**src/rtl/move_direction_controller.sv**
```systemverilog
`timescale 1ns/1ps
// Button-driven movement command: synchronise and debounce the buttons, buffer the latest
// press as a pending turn, and resolve heading/strobe once per game tick.
module move_direction_controller #(
   parameter int unsigned DEBOUNCE_CYCLES = 1000000,
   parameter int unsigned TICK_CYCLES     = 1666667,
   parameter int unsigned PENDING_TICKS   = 8
) (
   input  logic       clk,
   input  logic       rst,
   input  logic       run,
   input  logic       btn_right,
   input  logic       btn_up,
   input  logic       btn_down,
   input  logic       btn_left,
   input  logic [3:0] valid_moves,
   output logic [3:0] move_direction,
   output logic       move_strobe,
   output logic [3:0] pending_dir
);

   localparam int unsigned TICK_W = $clog2(TICK_CYCLES + 1);
   localparam int unsigned DB_W   = $clog2(DEBOUNCE_CYCLES + 1);
   localparam int unsigned AGE_W  = $clog2(PENDING_TICKS + 1);

   localparam logic [TICK_W-1:0] TICK_LAST = TICK_W'(TICK_CYCLES - 1);
   localparam logic [DB_W-1:0]   DB_LAST   = DB_W'(DEBOUNCE_CYCLES - 1);
   localparam logic [AGE_W-1:0]  AGE_LAST  = AGE_W'(PENDING_TICKS - 1);

   localparam logic [3:0] DIR_RIGHT = 4'b0001;
   localparam logic [3:0] DIR_UP    = 4'b0010;
   localparam logic [3:0] DIR_DOWN  = 4'b0100;
   localparam logic [3:0] DIR_LEFT  = 4'b1000;

   typedef enum logic {
      STOPPED = 1'b0,
      MOVING  = 1'b1
   } state_t;

   logic [3:0]        btn_raw;
   logic [3:0]        sync1;
   logic [3:0]        sync2;
   logic [3:0]        stable;
   logic [3:0]        stable_d;
   logic [DB_W-1:0]   db_cnt [4];
   logic [3:0]        press;
   logic [3:0]        press_dir;
   logic [TICK_W-1:0] tick_cnt;
   logic              tick;
   logic [AGE_W-1:0]  age;
   state_t            state;

   assign btn_raw = {btn_left, btn_down, btn_up, btn_right};

   // Two-flop synchroniser plus per-button debounce counter.
   always_ff @(posedge clk) begin
      if (rst) begin
         sync1    <= '0;
         sync2    <= '0;
         stable   <= '0;
         stable_d <= '0;
         for (int i = 0; i < 4; i++) db_cnt[i] <= '0;
      end else begin
         sync1    <= btn_raw;
         sync2    <= sync1;
         stable_d <= stable;
         for (int i = 0; i < 4; i++) begin
            if (sync2[i] != stable[i]) begin
               if (db_cnt[i] == DB_LAST) begin
                  stable[i] <= ~stable[i];
                  db_cnt[i] <= '0;
               end else begin
                  db_cnt[i] <= db_cnt[i] + DB_W'(1);
               end
            end else begin
               db_cnt[i] <= '0;
            end
         end
      end
   end

   assign press = stable & ~stable_d;

   // Simultaneous presses resolve UP > DOWN > LEFT > RIGHT.
   always_comb begin
      press_dir = 4'b0000;
      if (press[1])      press_dir = DIR_UP;
      else if (press[2]) press_dir = DIR_DOWN;
      else if (press[3]) press_dir = DIR_LEFT;
      else if (press[0]) press_dir = DIR_RIGHT;
   end

   assign tick = run && (tick_cnt == TICK_LAST);

   // Tick counter, heading FSM and pending-turn buffer.
   always_ff @(posedge clk) begin
      if (rst) begin
         tick_cnt       <= '0;
         state          <= STOPPED;
         move_direction <= 4'b0000;
         move_strobe    <= 1'b0;
         pending_dir    <= 4'b0000;
         age            <= '0;
      end else begin
         move_strobe <= 1'b0;
         if (run) tick_cnt <= tick ? '0 : tick_cnt + TICK_W'(1);

         if (tick) begin
            if ((pending_dir != 4'b0000) && ((valid_moves & pending_dir) != 4'b0000)) begin
               move_direction <= pending_dir;
               pending_dir    <= 4'b0000;
               age            <= '0;
               state          <= MOVING;
               move_strobe    <= 1'b1;
            end else begin
               if ((state == MOVING) && ((valid_moves & move_direction) != 4'b0000)) begin
                  move_strobe <= 1'b1;
               end else begin
                  move_direction <= 4'b0000;
                  state          <= STOPPED;
               end
               if (pending_dir != 4'b0000) begin
                  if (age >= AGE_LAST) begin
                     pending_dir <= 4'b0000;
                     age         <= '0;
                  end else begin
                     age <= age + AGE_W'(1);
                  end
               end
            end
         end

         // A fresh press wins over any consume/expire on the same edge.
         if (press_dir != 4'b0000) begin
            pending_dir <= press_dir;
            age         <= '0;
         end
      end
   end

endmodule
```
**config.mk**
```make
export PLATFORM = ihp-sg13g2
export DESIGN_NAME = move_direction_controller
export DESIGN_NICKNAME = d
export VERILOG_FILES = /design/src/rtl/move_direction_controller.sv
export SDC_FILE = /design/constraint.sdc
export NUM_CORES = 1
export LEC_CHECK = 0
export BUFFER_PORTS_ARGS = -buffer_cell sg13g2_buf_4
export CAP_MARGIN = 40
export CORE_ASPECT_RATIO = 1.75
export CORE_MARGIN = 24
export CORE_UTILIZATION = 40
export DETAILED_ROUTE_END_ITERATION = 8
export MAX_ROUTING_LAYER = Metal4
export PLACE_DENSITY = 0.56
export SYNTH_ARGS = -nofsm -noshare
export SYNTH_HDL_FRONTEND = slang
export SYNTH_SLANG_ARGS = --single-unit
```
**constraint.sdc**
```tcl
create_clock -name clk -period 3.45 [get_ports clk]
set_clock_uncertainty 0.15 [all_clocks]
set_input_delay 0 -clock clk [delete_from_list [all_inputs] [get_ports clk]]
set_output_delay 0 -clock clk [all_outputs]
set_load 0.05 [all_outputs]
```
==> metrics.md, run 1 <==
| Metric | Value |
|---|---|
| Status | complete, but fails checks |
| Failing checks | fanout limit |
| Hold Crit Class | input pin to flop |
| Crit Path Category | flop to flop |
| Worst-Skew Late Latency | 370 ps |
| Pwr/cell area | 283 nW/um^2 |
| WP data arrival | 1980 ps |
| H-tree depth | 5 |
| Placed Cells | 771 |
| CTS-repair resized insts | 0 |
| Global Route Usage Sum | 7.18% |
| RSZ-0062 raised after global routing | false |
| Cells after Synth | 638 |
| CTS Buffer Depth | 3 |
| Relative slew slack | 81.5% |
| CP max-delay cell | nor3_1 |
| Number of antenna-violating nets in the routed design | 0 |
| Yosys reg bits | 130 |
| Worst-margin pin slew | 463 ps |
| Leakage | 929 nW |
| Root Driver | buf_8 |
| Post-route insts no fill | 839 |
| Global-route wire length before repair | 28,600 um |
| Hold depth | 3 |
| Area added between synthesis and finish | 25.0% |
| Critical R2R Capture | db_cnt[0][15]$_SDFF_PP0_ |
| Die footprint | 47,700 sq um |
| Seq/Total Area, Yosys | 55.8% |
| Nets | 850 |
| Hold violation count in the final report | 0 |
| DP Wirelength | 12,600 um |
| Port buffer count | 19 |
| Row count | 58 |
| Sequential fraction of design power | 51.0% |
| Hold Crit Endpoint | sync2[0]$_SDFF_PP0_ |
| Vias in the first global route | 4,639 |
| Core footprint | 27,900 sq um |
| Hold buffers post-CTS | 17 |
| Crit end category | flop |
| Fin crit share | 54.8% |
| Startpoint types | flop |
| R2R depth | 7 |
| Initial antenna violation count | 0 |
| Post-synth design cell area | 11,400 sq um |
| Mean Syn Cell Area | 17.9 sq um |
| Pins over their fanout limit | 1 |
| Drt wl/cell | 20.4 um |
| Reg2reg setup slack | 1560 ps |
| Sink Count | 130 |
| Synth Warn # | 1 |
| Fill count | 1,574 |
| CP Max Fanout | 8 |
| Setup bufs post-CTS | 0 |
| CTS tree | done |
| IO Pins | 20 |
| Library cells used by synthesis | 31 |
| Peak Freq | 0.529 GHz |
| Final WL | 17,100 um |
| FF-to-FF Start | db_cnt[0][1]$_SDFF_PP0_ |
| Minimum clock period | 1890 ps |
| P_int | 3.44 mW |
| Grt ovf | 0 |
| Final setup violation count | 0 |
| Die width | 176 um |
| Drt first pass iters | 4 |
| Min-delay src | rst |
| N_diodes | 0 |
| Max capacitance violation total | 0 |
| Setup TNS | 0 ps |
| GPL Wtd Cong | 0.587 |
| Clock power frac | 47.7% |
| Num CTS Buffers | 49 |
| Clk pin slew, worst setup/hold paths | 30 ps |
| Largest net degree at the start of global routing | 17 |
| DRC | 0 |
| Starting Density | 40.9% |
| 1st-iter DRT viols | 210 |
| Combinational power share | 1.3% |
| Fraction of layout cells with a size suffix above 1 | 8.82% |
| N_taps | 0 |
| Most frequent cells in the layout | 130 x dfrbpq_1, 130 x tiehi, 113 x nor2_1, 51 x xor2_1, 48 x xnor2_1 |
| Max incr delay on CP | 300 ps |
| Net Sw Frac | 14.5% |
| Chip height | 271 um |
| Critical Path RT | 3540 ps |
| Peak VDD IR | 3.14 mV |
| Avg Vias per Cell | 5.26 |
| NetSw | 586 uW |
| Fin. max-slew vios | 0 |
| Via count | 4,411 |
| Worst path cell trace | nand4_1, nor3_1, nand4_1, nand2b_1, buf_1, buf_1, nor2_1 |
## cells by family after synthesis
family          Yosys count  synth area share, %
simple gates            319                 24.9
flops                   130                 55.8
xor+xnor                 99                 12.6
buf+inv                  57                 3.59
compound gates           28                 2.40
mux                       4                0.636
other cells               1               0.0636
## worst max-delay path: cells and delay by family (launching register included)
| family | cells | cell delay (ps) |
|---|---|---|
| flip-flops | 1 | 210 |
| buffers and inverters | 2 | 330 |
| AND/OR/NAND/NOR | 5 | 1080 |
## worst max-delay path by stage
| stage | to | startpoint | slack (ps) | depth (start not counted) |
|---|---|---|---|---|
| 2_1_floorplan | db_cnt[3][11]$_SDFF_PP0_ | db_cnt[3][1]$_SDFF_PP0_ | 2100 | 8 |
| 3_3_place_gp | db_cnt[0][17]$_SDFF_PP0_ | db_cnt[0][0]$_SDFF_PP0_ | 1730 | 7 |
| 3_5_place_dp | db_cnt[0][15]$_SDFF_PP0_ | db_cnt[0][0]$_SDFF_PP0_ | 1570 | 7 |
| 4_1_cts | db_cnt[0][15]$_SDFF_PP0_ | db_cnt[0][1]$_SDFF_PP0_ | 1570 | 7 |
| 5_1_grt | db_cnt[0][14]$_SDFF_PP0_ | db_cnt[0][1]$_SDFF_PP0_ | 1400 | 7 |
| 6_report | db_cnt[0][15]$_SDFF_PP0_ | db_cnt[0][1]$_SDFF_PP0_ | 1560 | 7 |
## power groups by stage
| stage | logic [mW] | clock network, mW | registers [mW] |
|---|---|---|---|
| detailed placement | 0.0430 | 0 | 2.07 |
| CTS | 0.0522 | 1.95 | 2.05 |
| floorplan | 0.0310 | 0 | 2.07 |
| global route | 0.0616 | 2.03 | 2.05 |
| global placement | 0.0424 | 0 | 2.07 |
| finish | 0.0538 | 1.92 | 2.05 |
## cell usage after synthesis
master | n | area [sq um]
dfrbpq_1 | 130 | 6370
nor2_1 | 113 | 820
xor2_1 | 51 | 740
xnor2_1 | 48 | 697
nand2_1 | 41 | 298
nand3_1 | 35 | 318
nand4_1 | 30 | 327
inv_1 | 27 | 147
nor2b_1 | 19 | 172
nor4_1 | 19 | 207
buf_1 | 14 | 102
nor3_1 | 14 | 127
buf_2 | 13 | 118
nand2b_1 | 13 | 118
a21oi_1 | 11 | 99.8
and2_1 | 11 | 99.8
o21ai_1 | 9 | 81.6
and3_1 | 6 | 76.2
a22oi_1 | 5 | 54.2
and4_1 | 4 | 58.1
mux2_1 | 4 | 72.6
nor4_2 | 4 | 87.1
a21o_1 | 3 | 38.1
buf_4 | 3 | 43.5
or4_1 | 3 | 43.5
nand3b_1 | 2 | 25.4
or3_1 | 2 | 25.4
nor2_2 | 1 | 10.9
nor3_2 | 1 | 16.3
or2_1 | 1 | 9.07
tiehi | 1 | 7.26
## final cells by class
cell class              instances  area (sq um)  area share [%]
clock buffers                  49          1500            10.5
clock inverters                 2          10.9          0.0764
inverters                      27           147            1.03
multi-input cells             450          4620            32.4
flip-flops and latches        130          6370            44.7
tie cells                     130           943            6.62
repair buffers                 51           662            4.64
## stage by stage
| step | instance area (sq um) | total power [mW] | setup slack (ps) | utilization (%) | hold slack, ps |
|---|---|---|---|---|---|
| 6_report | 14300 | 4.03 | 1560 | 51.1 | 38.2 |
| 5_1_grt | 14300 | 4.14 | 1400 | 51.1 | 29.9 |
| 4_1_cts | 14300 | 4.06 | 1570 | 51.1 | 0.460 |
| 3_5_place_dp | 12500 | 2.11 | 1570 | 44.7 | 6.21 |
| 3_3_place_gp | 12500 | 2.11 | 1730 | 44.7 | 8.24 |
| 2_1_floorplan | 12300 | 2.10 | 2100 | - | -59.9 |
## state kept, by name (all words and copies together) (netlist names)
signal,flops
move_direction,4
sync1,4
sync2,4
stable,4
stable_d,4
state,1
tick_cnt,21
move_strobe,1
pending_dir,4
age,3
db_cnt,80
## routing by layer
| metal | vias up | routed length [um] | track usage [%] |
|---|---|---|---|
| Metal1 | 2500 | - | - |
| Metal2 | 1864 | 11200 | 15.4 |
| Metal3 | 47 | 5730 | 6.36 |
| Metal4 | 0 | 152 | 0 |
| Metal5 | - | 0 | - |
(Power assumes the default switching activity.)
==> run 2, diff against run 1 <==
--- a/config.mk
+++ b/config.mk
@@ -12,7 +12,7 @@
 export CORE_UTILIZATION = 40
 export DETAILED_ROUTE_END_ITERATION = 8
 export MAX_ROUTING_LAYER = Metal4
-export PLACE_DENSITY = 0.56
+export PLACE_DENSITY = 0.58
 export SYNTH_ARGS = -nofsm -noshare
 export SYNTH_HDL_FRONTEND = slang
 export SYNTH_SLANG_ARGS = --single-unit
==> constraint.sdc (replaced) <==
create_clock -name clk -period 1.7 [get_ports clk]
set_clock_uncertainty 0.15 [all_clocks]
set_input_delay 0 -clock clk [delete_from_list [all_inputs] [get_ports clk]]
set_output_delay 0 -clock clk [all_outputs]
set_load 0.05 [all_outputs]
==> metrics.md, run 2 (synthesis results as in run 1) <==
| Metric | Value |
|---|---|
| Failing checks | fanout limit |
| Metal4 wire length | 319 um |
| Port buffer count | 19 |
| Most frequent cells in the layout | 130 x dfrbpq_1, 130 x tiehi, 113 x nor2_1, 51 x xor2_1, 48 x xnor2_1 |
| Core footprint | 27,900 sq um |
| Relative slew slack | 86.7% |
| Fin. max-slew vios | 0 |
| Final WL | 16,900 um |
| R2R depth | 6 |
| Max reg flops | 80 |
| Via count | 4,520 |
| CP max-delay cell | dlygate4sd3_1 |
| 1st-iter DRT viols | 169 |
| WP data arrival | 1650 ps |
| Final setup violation count | 0 |
| Stages on worst setup path | 6 |
| Finished Cell Area | 14,500 sq um |
| Starting Density | 40.9% |
| Sink Count | 130 |
| Root Driver | buf_8 |
| Pwr/cell area | 564 nW/um^2 |
| Max capacitance violation total | 0 |
| Row count | 58 |
| Hold violation count in the final report | 0 |
| DP Wirelength | 12,400 um |
| Clk pin slew, worst setup/hold paths | 20 ps |
| Critical R2R Capture | move_direction[0]$_SDFFE_PP0P_ |
| Worst path cell trace | a22oi_1, dlygate4sd3_1, nand2_1, nor2_1, o21ai_1, a21oi_1 |
| Hold depth | 3 |
| Area added between synthesis and finish | 26.9% |
| Fin crit share | 92.3% |
| CP delay by family, top | buffers and inverters |
| Setup TNS | 0 ps |
| Crit Path Category | flop to flop |
| Fraction of layout cells with a size suffix above 1 | 9.18% |
| FF-to-FF Start | pending_dir[2]$_SDFFE_PP0P_ |
| CP Max Fanout | 7 |
| Number of antenna-violating nets in the routed design | 0 |
| DRC | 0 |
| Hold Crit Class | input pin to flop |
| Worst-margin pin slew | 334 ps |
| Global-route wire length before repair | 28,700 um |
| Die width | 176 um |
| RSZ-0062 raised after global routing | false |
| Largest regs | db_cnt: 80 flops, tick_cnt: 21 flops |
| Max incr delay on CP | 400 ps |
| CTS Buffer Depth | 3 |
| Avg Vias per Cell | 5.25 |
| Reg2reg setup slack | 130 ps |
| Min-delay src | rst |
| Startpoint types | flop |
| GR peak layer | Metal2 |
| H-tree depth | 5 |
| Status | complete, but fails checks |
| N_diodes | 0 |
| Nets | 872 |
| Grt ovf | 0 |
| Crit end category | flop |
| Vias in the first global route | 4,735 |
| Top reg by flops | db_cnt |
| Metal4 GRT Util | 0% |
| Worst-Skew Late Latency | 370 ps |
| GPL Wtd Cong | 0.573 |
| Die footprint | 47,700 sq um |
| Hold Crit Endpoint | stable_d[2]$_SDFF_PP0_ |
| Largest net degree at the start of global routing | 17 |
| Chip height | 271 um |
| Global Route Usage Sum | 7.05% |
| Placed cell areas | 12,600 sq um |
| Metal3 wire len | 5950 um |
| Critical Path RT | 1780 ps |
| Initial antenna violation count | 0 |
| Metal2 wire length | 10,700 um |
| Worst Path Buf+Inv | 1 |
| Num CTS Buffers | 49 |
| CTS-repair resized insts | 0 |
| CTS tree | done |
| Metal2 Usage GRT | 14.8% |
| Leakage | 912 nW |
| N_taps | 0 |
| Peak Freq | 0.638 GHz |
| Minimum clock period | 1570 ps |
| Metal3 Usage GRT | 6.50% |
| Peak VDD IR | 4.77 mV |
| Drt first pass iters | 4 |
| IO Pins | 20 |
| Drt wl/cell | 19.7 um |
| Pins over their fanout limit | 1 |
==> run 2: cell types whose count changed in the layout (fill, tap and decap cells not counted) <==
cell / previous run / this run
dlygate4sd3_1: 17 / 21
buf_4: 19 / 22
buf_2: 0 / 2
buf_1: 15 / 28
==> run 2: cell type report <==
type,count,area (sq um)
fill,1587,13400
sequential,130,6370
multi-input combinational,450,4620
clock buffer,49,1500
tie,130,943
timing repair buffer,73,884
inverter,27,147
clock inverter,2,10.9
==> run 2: how the worst max path moves through the flow <==
stage / startpoint / to / slack, ps
after floorplan: db_cnt[3][1]$_SDFF_PP0_ / db_cnt[3][11]$_SDFF_PP0_ / 350
after global routing: tick_cnt[9]$_SDFFE_PP0P_ / move_direction[1]$_SDFFE_PP0P_ / 20
after global placement: db_cnt[0][1]$_SDFF_PP0_ / db_cnt[0][10]$_SDFF_PP0_ / 170
after CTS: tick_cnt[10]$_SDFFE_PP0P_ / age[1]$_SDFFE_PP0P_ / 120
final: pending_dir[2]$_SDFFE_PP0P_ / move_direction[0]$_SDFFE_PP0P_ / 130
after detailed placement: tick_cnt[9]$_SDFFE_PP0P_ / age[2]$_SDFFE_PP0P_ / 130
==> run 2: routing by layer <==
metal	share of wire (%)	vias up
Metal5	0	-
Metal4	1.9	0
Metal3	35	59
Metal2	63	1916
Metal1	-	2545
==> run 2: power breakdown <==
group	internal, mW	switching [mW]
combinational	0.0501	0.0677
sequential	4.16	0.00631
clock	2.79	1.10
total	7.00	1.17
==> run 2: through the flow <==
stage,setup slack [ps],util (%),hold slack [ps],cells,power [mW]
finish,131,51.9,28.5,861,8.17
global route,20.6,51.9,32.7,861,8.40
CTS,116,51.8,19.9,858,8.22
detailed placement,132,45.1,6.43,786,4.29
global placement,173,45.1,4.20,786,4.29
floorplan,354,-,-59.9,767,4.26
==> run 2: repair_timing <==
item / CTS / global route
setup buffers: 0 / 3
hold buffers: 21 / 0
endpoints found under the setup margin: 0 / 11
hold endpoints to repair: 55 / 0
==> run 2: worst register-to-register path: stages, from the launching register on <==
cell and delay (ps):
dfrbpq_1 230, a22oi_1 100, dlygate4sd3_1 400, nand2_1 160, nor2_1 220, o21ai_1 110
a21oi_1 80
